`src/rtl/axis_wdata.sv`:
```
// AXI write-data channel stage: forwards the packed stream as AXI W beats, cut into
// 256-beat bursts plus a short tail. Define AXIS_WDATA_SKID_EN for a registered 2-entry skid buffer.
module axis_wdata #(
  parameter int unsigned CFG_DWIDTH     = 32,
  parameter int unsigned WIDTH_RATIO    = 8,
  parameter int unsigned CONVERT_SHIFT  = 3,
  parameter int unsigned AXI_LEN_WIDTH  = 8,
  parameter int unsigned AXI_DATA_WIDTH = 256
) (
  input  logic                          clk,
  input  logic                          rst,
  input  logic [CFG_DWIDTH-1:0]         cfg_length,
  input  logic                          cfg_valid,
  output logic                          cfg_ready,
  input  logic [AXI_DATA_WIDTH-1:0]     data,
  input  logic                          data_valid,
  output logic                          data_ready,
  input  logic                          axi_wready,
  output logic [AXI_DATA_WIDTH-1:0]     axi_wdata,
  output logic [AXI_DATA_WIDTH/8-1:0]   axi_wstrb,
  output logic                          axi_wlast,
  output logic                          axi_wvalid
);

  typedef enum logic [3:0] {
    ST_CONFIG = 4'b0001,
    ST_SETUP  = 4'b0010,
    ST_ACTIVE = 4'b0100,
    ST_DONE   = 4'b1000
  } state_t;

  state_t                    state_q, state_d;
  logic [CFG_DWIDTH-1:0]     len_q, len_d;
  logic [CFG_DWIDTH-1:0]     beats_total_q, beats_total_d;
  logic [CFG_DWIDTH-1:0]     beat_cnt_q, beat_cnt_d;
  logic [AXI_LEN_WIDTH-1:0]  burst_cnt_q, burst_cnt_d;

  logic [CFG_DWIDTH-1:0]     beats_sum;
  logic [CFG_DWIDTH-1:0]     beats_calc;
  logic [CFG_DWIDTH-1:0]     last_idx;
  logic                      last_beat;
  logic                      wlast_calc;

  // Rounding add wraps at CFG_DWIDTH before the shift, matching the address stage.
  assign beats_sum  = len_q + CFG_DWIDTH'(WIDTH_RATIO - 1);
  assign beats_calc = beats_sum >> CONVERT_SHIFT;
  assign last_idx   = beats_total_q - CFG_DWIDTH'(1);
  assign last_beat  = (beat_cnt_q == last_idx);
  assign wlast_calc = (burst_cnt_q == '1) | last_beat;

  assign cfg_ready  = (state_q == ST_CONFIG);
  assign axi_wstrb  = '1;

`ifdef AXIS_WDATA_SKID_EN
  logic                      out_valid_q, out_valid_d;
  logic [AXI_DATA_WIDTH-1:0] out_data_q, out_data_d;
  logic                      out_last_q, out_last_d;
  logic                      skid_valid_q, skid_valid_d;
  logic [AXI_DATA_WIDTH-1:0] skid_data_q, skid_data_d;
  logic                      skid_last_q, skid_last_d;
  logic                      rdy_q, rdy_d;
  logic                      in_done_q, in_done_d;
  logic                      in_accept;
  logic                      pop;

  assign in_accept  = data_valid & rdy_q;
  assign pop        = out_valid_q & axi_wready;

  assign data_ready = rdy_q;
  assign axi_wvalid = out_valid_q;
  assign axi_wdata  = out_data_q;
  assign axi_wlast  = out_last_q;
`endif

  always_comb begin
    state_d       = state_q;
    len_d         = len_q;
    beats_total_d = beats_total_q;
    beat_cnt_d    = beat_cnt_q;
    burst_cnt_d   = burst_cnt_q;
`ifdef AXIS_WDATA_SKID_EN
    in_done_d     = in_done_q;
`else
    data_ready    = 1'b0;
    axi_wvalid    = 1'b0;
    axi_wlast     = 1'b0;
    axi_wdata     = '0;
`endif
    case (state_q)
      ST_CONFIG: begin
        if (cfg_valid) begin
          len_d   = cfg_length;
          state_d = ST_SETUP;
        end
      end
      ST_SETUP: begin
        beats_total_d = beats_calc;
        beat_cnt_d    = '0;
        burst_cnt_d   = '0;
`ifdef AXIS_WDATA_SKID_EN
        in_done_d     = 1'b0;
`endif
        state_d       = (beats_calc == '0) ? ST_DONE : ST_ACTIVE;
      end
      ST_ACTIVE: begin
`ifdef AXIS_WDATA_SKID_EN
        // Counters track words entering the buffer; completion waits for the buffer to drain.
        if (in_accept) begin
          beat_cnt_d  = beat_cnt_q + CFG_DWIDTH'(1);
          burst_cnt_d = burst_cnt_q + AXI_LEN_WIDTH'(1);
          if (last_beat) in_done_d = 1'b1;
        end
        if (pop && !skid_valid_q && in_done_q) state_d = ST_DONE;
`else
        axi_wvalid = data_valid;
        data_ready = axi_wready;
        axi_wdata  = data;
        axi_wlast  = wlast_calc;
        if (data_valid && axi_wready) begin
          beat_cnt_d  = beat_cnt_q + CFG_DWIDTH'(1);
          burst_cnt_d = burst_cnt_q + AXI_LEN_WIDTH'(1);
          if (last_beat) state_d = ST_DONE;
        end
`endif
      end
      ST_DONE: begin
        state_d = ST_CONFIG;
      end
      default: begin
        state_d = ST_CONFIG;
      end
    endcase
  end

`ifdef AXIS_WDATA_SKID_EN
  always_comb begin
    out_valid_d  = out_valid_q;
    out_data_d   = out_data_q;
    out_last_d   = out_last_q;
    skid_valid_d = skid_valid_q;
    skid_data_d  = skid_data_q;
    skid_last_d  = skid_last_q;
    if (pop) begin
      out_valid_d  = skid_valid_q;
      out_data_d   = skid_data_q;
      out_last_d   = skid_last_q;
      skid_valid_d = 1'b0;
    end
    // Incoming word fills the head slot if it is free after the pop, else the skid slot.
    if (in_accept) begin
      if (!out_valid_d) begin
        out_valid_d = 1'b1;
        out_data_d  = data;
        out_last_d  = wlast_calc;
      end else begin
        skid_valid_d = 1'b1;
        skid_data_d  = data;
        skid_last_d  = wlast_calc;
      end
    end
    rdy_d = (state_d == ST_ACTIVE) & ~in_done_d & ~skid_valid_d;
  end
`endif

  always_ff @(posedge clk) begin
    if (rst) begin
      state_q       <= ST_CONFIG;
      len_q         <= '0;
      beats_total_q <= '0;
      beat_cnt_q    <= '0;
      burst_cnt_q   <= '0;
`ifdef AXIS_WDATA_SKID_EN
      out_valid_q   <= 1'b0;
      out_data_q    <= '0;
      out_last_q    <= 1'b0;
      skid_valid_q  <= 1'b0;
      skid_data_q   <= '0;
      skid_last_q   <= 1'b0;
      rdy_q         <= 1'b0;
      in_done_q     <= 1'b0;
`endif
    end else begin
      state_q       <= state_d;
      len_q         <= len_d;
      beats_total_q <= beats_total_d;
      beat_cnt_q    <= beat_cnt_d;
      burst_cnt_q   <= burst_cnt_d;
`ifdef AXIS_WDATA_SKID_EN
      out_valid_q   <= out_valid_d;
      out_data_q    <= out_data_d;
      out_last_q    <= out_last_d;
      skid_valid_q  <= skid_valid_d;
      skid_data_q   <= skid_data_d;
      skid_last_q   <= skid_last_d;
      rdy_q         <= rdy_d;
      in_done_q     <= in_done_d;
`endif
    end
  end

endmodule
```
`config.mk`:
```
export PLATFORM = ihp-sg13g2
export DESIGN_NAME = axis_wdata
export DESIGN_NICKNAME = d
export VERILOG_FILES = /design/src/rtl/axis_wdata.sv
export SDC_FILE = /design/constraint.sdc
export NUM_CORES = 1
export LEC_CHECK = 0
export BUFFER_PORTS_ARGS = -buffer_cell sg13g2_buf_4
export CORE_MARGIN = 24
export CORE_UTILIZATION = 36
export CTS_CLUSTER_SIZE = 7
export DETAILED_ROUTE_END_ITERATION = 12
export PLACE_DENSITY_LB_ADDON = 0.15
export SETUP_SLACK_MARGIN = 0.02
export SLEW_MARGIN = 15
export SYNTH_ARGS = -nofsm -noshare
export SYNTH_HDL_FRONTEND = slang
export SYNTH_SLANG_ARGS = --single-unit
```
`constraint.sdc`:
```
create_clock -name clk -period 2 [get_ports clk]
set_input_delay 0.1 -clock clk [delete_from_list [all_inputs] [get_ports clk]]
set_output_delay 0.1 -clock clk [all_outputs]
set_load 0.01 [all_outputs]
```
; ---- Yosys cells after proc, flatten, opt, wreduce, memory -nomap -nowiden
; Index checks and enable logic that the tools add are counted.
; Widths: inputs -> output; s select.
[word_totals]
word_cells = 37
regBits = 105
[classes]
n_reduce_logical = 6
bitwise_logic = 1
muxes = 13
n_eq_ne = 8
n_addsub = 4
[ops]
columns = op, n
row1 = $mux 256, 1
row2 = $pmux 32 s2, 1
row3 = $add 32x1->32 const B, 1
row4 = $add 32x3->32 const B, 1
row5 = $eq 32x32->1, 1
row6 = $logic_not 32->1, 1
row7 = $mux 32, 1
row8 = $sub 29x1->30 const B, 1
row9 = $mux 4, 4
row10 = $pmux 8 s2, 1
row11 = $pmux 4 s3, 1
row12 = $add 8x1->8 const B, 1
row13 = $eq 8x8->1 const B, 1
row14 = $mux 8, 1
row15 = $ne 2x2->1 const B, 3
row16 = $eq 4x1->1 const B, 1
row17 = $eq 4x2->1 const B, 1
row18 = $eq 4x3->1 const B, 1
row19 = $reduce_and 2->1, 2
row20 = $mux 1, 3
row21 = $reduce_and 3->1, 1
row22 = $reduce_bool 2->1, 1
row23 = $logic_and 1x1->1, 1
row24 = $or 1x1->1, 1

; ---- Logic depth before layout (Yosys ltp)
; Gate-level depths: netlist (run 1).
[logic_depth]
depth_word = 5
depth_mapped = 11
depth_no_buf = 8

; ---- Worst setup path after synthesis (run 1)
; Ideal clock, no wire load.
[synth_path]
path_type = register to register
from = reg beat_cnt_q[5]
to = reg beat_cnt_q[24]
period_less_slack_ps = 1575
path_stages_with_launch = 12
arrival_ps = 1455
setup_slack_ps = 425
t_required_ps = 1880
path_cell_list = dfrbpq_1 -> buf_8 -> and4_1 -> and4_1 -> buf_2 -> and3_1 -> nand4_1 -> buf_4 -> nor3_2 -> nand4_1 -> xor2_1 -> nor2_2
[synth_between]
elab_chain_len = 3
[synth_lines]
columns = element, line
row1 = "start, declared", 35  ; logic [CFG_DWIDTH-1:0] beat_cnt_q, beat_cnt_d;
row2 = "start signal, assigned", 186  ; beat_cnt_q <= beat_cnt_d;
row3 = $add 32x1->32, 120  ; beat_cnt_d = beat_cnt_q + CFG_DWIDTH'(1);
row4 = $mux 32, 119  ; if (data_valid && axi_wready) begin
row5 = $pmux 32 s2, 89  ; case (state_q)
; Every way passes these cells. The select of a mux whose other input is x is not followed.
; A chain may end at the register's enable or synchronous reset.

; ---- Final worst setup path (run 1)
[layout_path]
from = reg beats_total_q[0]
to = out axi_wlast
[layout_between]
elab_chain_len = 4
[layout_lines]
columns = element, line
row1 = "start, declared", 34  ; logic [CFG_DWIDTH-1:0] beats_total_q, beats_total_d;
row2 = "start signal, assigned", 185  ; beats_total_q <= beats_total_d;
row3 = $sub 29x1->30, 47  ; assign last_idx = beats_total_q - CFG_DWIDTH'(1);
row4 = $eq 32x32->1, 48  ; assign last_beat = (beat_cnt_q == last_idx);
row5 = $or 1x1->1, 49  ; assign wlast_calc = (burst_cnt_q == '1) | last_beat;
row6 = $mux 1, 89
row7 = "end, declared", 21  ; output logic axi_wlast,
; Every way passes these cells.

==> impl_results.md, run 1 <==
- Clk sinks: 105
- Hold depth: 4
- Ports: 585
- Max-fanout violation count: 1
- Syn Inst Count: 1118
- Row cnt: 52
- Synth warn: 1
- Period utilization: 1.01
- Antenna viol nets, final: 0
- Hold Fails Final Rpt: 0
- Crit path DAT: between 1.5 and 2 ns
- Max cap viols: 0
- Fmax: slightly below 500 MHz
- DRT Wirelength: 68.2 mm
- Total power per unit cell area: around 220 nW/um^2
- R2R setup slack: 0.16 ns
- RSZ-0062 raised after global routing: yes
- HPWL after detailed placement: 61.7 mm
- Largest net degree at the start of global routing: 17
- FF-to-FF Start: beats_total_q[0]
- CTS Buf Count: 17
- Design area: 24900 sq um
- Hold_sp: cfg_valid
- Share of layout cells above drive strength 1: 0.328
- Peak VDD IR: approximately 8.4 mV
- Worst skew pair latency: approximately 0.30 ns
- Sequential area share after synthesis: 0.349
- Vias in the first global route: between 9k and 10k
- Final nets: about 2.1k
- Worst setup margin: -0.0248 ns
- Port Buffer Count: 552
- Worst Setup Start Kind: flip-flop
- DRT Metal2 WL: around 34 mm
- Failing checks: max-fanout violations, negative setup slack
- Worst Hold End: len_q[22]
- Dpl cell area: 23300 sq um
- Initial Util: 0.371
- Crit end category: primary output
- Most frequent cells in the layout: buf_4, and2_1, tiehi
- Die Span Y: between 200 and 300 um
- Critical R2R Capture: state_q[2]
- Max-slew violations: 0
- DR vias/cell: about 5.4
- Most common cell after layout, fill and taps aside: buf_4
- Status: complete, but fails checks
- Antenna diodes: 0
- Post-layout min period: about 2.0 ns
- Clock Path Buffers: 2
- Worst Reg-to-Reg Cells: 16
- # setup viols final: 1
- First-pass DRT Iterations: 5
- Metal4 wire len: roughly 3.8 mm
- Tapcells: 0
- Worst EP required: 1.90 ns
- Critical path type: flip-flop to primary output
- CP max FO: 6
- Initial detailed-routing violation count: 716
- Die area: ~63000 sq um
- Root Buffer: buf_8
- Avg Synthesized Cell Area: 13.2 sq um
- Residual DRC: 0
- Mapped cell area: 14700 sq um
- DR vias: between 9k and 10k
- Worst rel slew slack: 0.868
- Hold Slack: 0.133 ns
- Yosys cell types: 34
- Core ar.: 39700 sq um
- Die width: around 250 um
- Worst slack, placed: 0.114 ns
- Initial antenna violation count: 0
- Seq cells post-synth: roughly 110
- Clock transition at path regs: 0.03 ns
- Hold Path Class: primary input to flip-flop
- Area delta synth->final: 69.1%
- First-pass GRT wire length: 89.7 mm
- Worst Tran Pin Value: 0.330 ns
- Post-DR wirelength/cell: 36.8 um
- Gpl congestion: 0.784
- Max Clock Skew: 0.0108 ns
- H-tree lvl count: 4
- Routed Metal3 length: 30.4 mm
- Cell leakage power: 1150 nW
- Total GRT Usage: 0.137
- CTS tree: built
- Main synth FF type: dfrbpq_1
- GRT Residual Overflow: 0
worst max-delay path: stages (launching register included):
cell and delay [ns]:
dfrbpq_1 0.23, nor4_2 0.08, buf_2 0.10, nand4_1 0.06, buf_1 0.10, buf_1 0.08, buf_1 0.07, buf_1 0.07
buf_1 0.07, and3_1 0.11, nor2_1 0.03, nor4_1 0.15, and4_1 0.21, nand2_2 0.07, a21oi_2 0.11, buf_8 0.10
area by class of cell:
| type | count | area (sq um) |
|---|---|---|
| clock buffers | 17 | 749 |
| repair buffers | 712 | 9520 |
| multi-input cells | 857 | 8350 |
| tie cells | 137 | 994 |
| clock inverters | 7 | 38.1 |
| inverters | 17 | 92.5 |
| flip-flops and latches | 105 | 5160 |
| fillers | 2105 | 14800 |
report_power, final:
part           switching [mW]  total, mW  internal, mW
logic                   0.326      0.809         0.483
registers              0.0464       2.96          2.91
clock network           0.613       1.82          1.21
synth_stat cells, types with 5 or more instances:
| cell | instances | area (sq um) |
|---|---|---|
| nor3_2 | 5 | 81.6 |
| and3_1 | 11 | 140 |
| a21oi_1 | 57 | 517 |
| buf_2 | 15 | 136 |
| or2_1 | 10 | 90.7 |
| nor2_1 | 118 | 856 |
| buf_4 | 6 | 87.1 |
| nor2b_1 | 10 | 90.7 |
| nand3_1 | 24 | 218 |
| dfrbpq_1 | 105 | 5140 |
| nand2_1 | 97 | 704 |
| mux2_1 | 5 | 90.7 |
| xor2_1 | 43 | 624 |
| buf_8 | 7 | 165 |
| nor4_2 | 6 | 131 |
| nand2b_1 | 12 | 109 |
| xnor2_1 | 47 | 682 |
| inv_1 | 17 | 92.5 |
| nor4_1 | 22 | 240 |
| or3_1 | 7 | 88.9 |
| o21ai_1 | 15 | 136 |
| a22oi_1 | 7 | 75.9 |
| and4_1 | 7 | 102 |
| nand4_1 | 29 | 316 |
| buf_1 | 110 | 798 |
| and2_1 | 267 | 2420 |
| nor3_1 | 43 | 390 |
per-stage QoR:
step / setup TNS [ns] / cells / power [mW] / util
6_report: -0.0248 / 1852 / 5.59 / 0.627
5_1_grt: -0.178 / 1852 / 5.77 / 0.627
3_3_place_gp: 0 / 1769 / 3.68 / 0.586
4_1_cts: 0 / 1844 / 5.59 / 0.625
2_1_floorplan: 0 / 1254 / 3.31 / -
3_5_place_dp: 0 / 1769 / 3.69 / 0.586
what timing repair did:
action,in CTS,in global routing
setup buffers,20,9
setup endpoints to repair,1,1
endpoints found under the hold margin,32,0
pin swaps,12,10
hold buffers,33,0
resized for setup,20,5
registers in the layout (all words and copies together), names as in the netlist:
name / cells
beat_cnt_q: 32
len_q: 32
beats_total_q: 29
burst_cnt_q: 8
state_q: 4
metal layers:
layer,GRT usage,part of all wire,up-vias
Metal2,0.334,0.49,4580
Metal3,0.214,0.45,366
Metal4,0.00865,0.056,18
Metal1,-,-,4977
Metal5,0.00327,0.0066,-
worst max-delay path by stage:
stage	start	to	slack, ns	depth (start not counted)
floorplan	beat_cnt_q[5]	beat_cnt_q[24]	0.43	11
global placement	beats_total_q[5]	axi_wlast	0.12	10
detailed placement	beats_total_q[5]	axi_wlast	0.11	10
CTS	beats_total_q[8]	axi_wlast	0.009	11
global route	beats_total_q[11]	axi_wlast	-0.18	12
finish	beats_total_q[0]	axi_wlast	-0.02	15
kinds of logic after synthesis:
family,count (synthesis),share of synthesized area
AOI/OAI and AO/OA,84,0.0539
xor gates and xnor gates,90,0.0887
buffers and inverters,155,0.0869
DFF,105,0.349
muxes,5,0.00616
other,1,0.000493
and+or+nand+nor,678,0.415
Note: power is estimated with default switching activity, not from simulation.
==> run 2: changes to the inputs <==
ABC_AREA = 1   (was unset)
==> run 2 against run 1 <==
The flow still finishes with violations (max-fanout violations, negative setup slack). Utilization increased by 8.8 points. Total power increased by 18%. Clock power increased by 4%. Sequential share of layout area decreased by 1.1 points. First-iteration DRC count decreased by 17%. Non-clock buffer count increased by 179. Fmax decreased by 27%. Hold slack got worse by 0.11 ns. Flip-flop and latch count unchanged. Sequential power increased by 3%.
==> impl_results.md, run 2 <==
- Post-layout min period: 2.78 ns
- Die Span Y: 243 um
- Sequential area share after synthesis: 0.375
- Die area: 59100 sq um
- Commonest cells post-synth: nor2b_1, nand2_1, dfrbpq_1, inv_1, buf_1
- Final nets: 2368
- Area delta synth->final: 92.1%
- # setup viols final: 23
- Fillers: 1790
- Initial Util: 0.372
- Port Buffer Count: 552
- Gpl congestion: 0.745
- Failing checks: max-fanout violations, negative setup slack
- Total power per unit cell area: 251 nW/um^2
- Max Clock Skew: ~0.010 ns
- DR vias/cell: about 5
- Crit path DAT: 2.68 ns
- Worst setup margin: -0.785 ns
- RSZ-0062 raised after global routing: yes
- Yosys top cell area share: 0.375
- Critical path type: flip-flop to primary output
- Worst EP required: 1.90 ns
- Antenna diodes: 0
- Tapcells: 0
- First-pass GRT wire length: 94.2 mm
- Seq cells post-synth: 105
- Most frequent cells in the layout: buf_4, buf_1, nor2b_1
- Worst skew pair latency: 0.31 ns
- Worst Reg-to-Reg Cells: 24
- H-tree lvl count: 4
- HPWL after detailed placement: approximately 60 mm
- CP max FO: 3
- Final Util: 0.715
- Yosys cell types: 30
- Peak VDD IR: ~7.5 mV
- Syn Inst Count: ~1.1k
- Max cap viols: 0
- Clock transition at path regs: 0.03 ns
- Initial antenna violation count: 0
- Hold Fails Final Rpt: 0
- Most common cell after layout, fill and taps aside: buf_4
- DR vias: 10.4k
- Worst Setup Start Kind: flip-flop
- Main synth FF type: dfrbpq_1
- Share of layout cells above drive strength 1: 0.365
- Tot Pwr: about 6.6 mW
- Biggest regs: beat_cnt_q: 32 flops, len_q: 32 flops, beats_total_q: 29 flops
- Fmax: ~360 MHz
- Count leader, synth: nor2b_1
- Initial detailed-routing violation count: approximately 590
- Worst Tran Pin Value: about 0.3 ns
- Cell leakage power: 906 nW
- Reg area: 5160 sq um
- Top cells by area, synth: dfrbpq_1, nor2b_1, nand2_1
- Mapped cell area: 13700 sq um
- FF-to-FF Start: beats_total_q[0]
- Worst rel slew slack: 0.881
- DRT Wirelength: 69.0 mm
- First-pass DRT Iterations: 5
- Row cnt: 50
- Die width: 243 um
- Max-fanout violation count: 1
- CTS tree: built
- CTS Buf Count: 17
- Total GRT Usage: 0.152
- Crit end category: primary output
- Period utilization: 1.39
- Clock Path Buffers: 2
- CP endpoint: axi_wlast
- Setup crit start: beats_total_q[0]
- Area leader, netlist: dfrbpq_1
- Vias in the first global route: 10.7k
- Ports: 585
- Largest net degree at the start of global routing: 17
- Multi-input logic area: roughly 7700 sq um
- Antenna viol nets, final: 0
- Synth warn: 1
- Hold Path Class: primary input to flip-flop
- Core ar.: roughly 37000 sq um
- Post-DR wirelength/cell: 33.0 um
- Avg Synthesized Cell Area: 12.3 sq um
- Status: complete, but fails checks
- Critical R2R Capture: state_q[2]
- Root Buffer: buf_8
- Max-slew violations: 0
- Clk sinks: 105
- Residual DRC: 0
- R2R setup slack: -0.63 ns
- GRT Residual Overflow: 0
- Hold Slack: ~0.025 ns
==> run 2: cell count changes in the layout (fill, tap and decap cells not counted), sizes merged, moves of 41 or more <==
cell / delta
and2: -266
buf: +196
inv: +90
nand2: +88
nor2b: +257
o21ai: +61
xor2: -41
==> run 2: layout make-up <==
| cell class | count | area share |
|---|---|---|
| multi-input combinational | 816 | 0.291 |
| timing repair buffer | 891 | 0.418 |
| tie | 137 | 0.0378 |
| inverter | 107 | 0.0250 |
| sequential | 105 | 0.196 |
| clock inverter | 7 | 0.00145 |
| clock buffer | 25 | 0.0307 |
==> run 2: per-layer routing <==
metal / up-vias / part of all wire / global-route usage / wire (um)
Metal1: 5351 / - / - / -
Metal2: 4691 / 0.48 / 0.360 / 33300
Metal3: 369 / 0.45 / 0.236 / 30800
Metal4: 22 / 0.055 / 0.0158 / 3790
Metal5: - / 0.015 / 0.00847 / 1040
==> run 2: what timing repair did <==
item,CTS,global route
resized for setup,52,103
pin swaps,26,38
endpoints found under the setup margin,113,107
hold endpoints to repair,26,0
hold buffers,24,0
setup buffers,163,34
==> run 2: per-stage QoR <==
stage	setup WS, ns	TNS (ns)	instance area [sq um]	cells
3_5_place_dp	-0.545	-4.48	23900	1957
3_3_place_gp	-0.470	-3.64	23900	1957
6_report	-0.785	-7.64	26300	2088
5_1_grt	-1.12	-13.33	26300	2088
4_1_cts	-0.861	-6.59	26500	2170
2_1_floorplan	-0.517	-3.24	14800	1251
==> run 2: kinds of logic after synthesis <==
group | after synthesis | synth area share
xor gates and xnor gates | 31 | 0.0328
AOI/OAI and AO/OA | 124 | 0.0832
buffers and inverters | 193 | 0.0901
DFF | 105 | 0.375
other | 1 | 0.000530
and+or+nand+nor | 661 | 0.418
==> run 2: worst max-delay path, stage by stage (launching register included) <==
cell	delay, ns
dfrbpq_2	0.18
nor2_2	0.06
nand4_1	0.13
nor3_2	0.11
nand4_1	0.16
nor3_2	0.11
nand4_1	0.15
nor3_2	0.11
nand4_1	0.16
nor3_2	0.14
nand3_1	0.16
nor2_1	0.09
nand2b_1	0.12
nand2_2	0.05
nand2_2	0.05
nand2_2	0.04
nand3_1	0.15
nor4_2	0.15
nand2_2	0.08
a21oi_2	0.09
buf_8	0.09
==> run 2: worst min-delay path by stage <==
stage	depth (start not counted)	from	endpoint
2_1_floorplan	2	cfg_length[0]	len_q[0]
3_3_place_gp	2	rst	beat_cnt_q[11]
3_5_place_dp	2	rst	beat_cnt_q[12]
4_1_cts	3	cfg_length[7]	len_q[7]
5_1_grt	3	cfg_length[11]	len_q[11]
6_report	3	cfg_length[7]	len_q[7]
==> run 2: power by group <==
part | switching [mW] | total, mW | internal [mW]
Combinational | 0.770 | 1.65 | 0.879
Sequential | 0.0454 | 3.05 | 3.01
Clock | 0.639 | 1.89 | 1.25
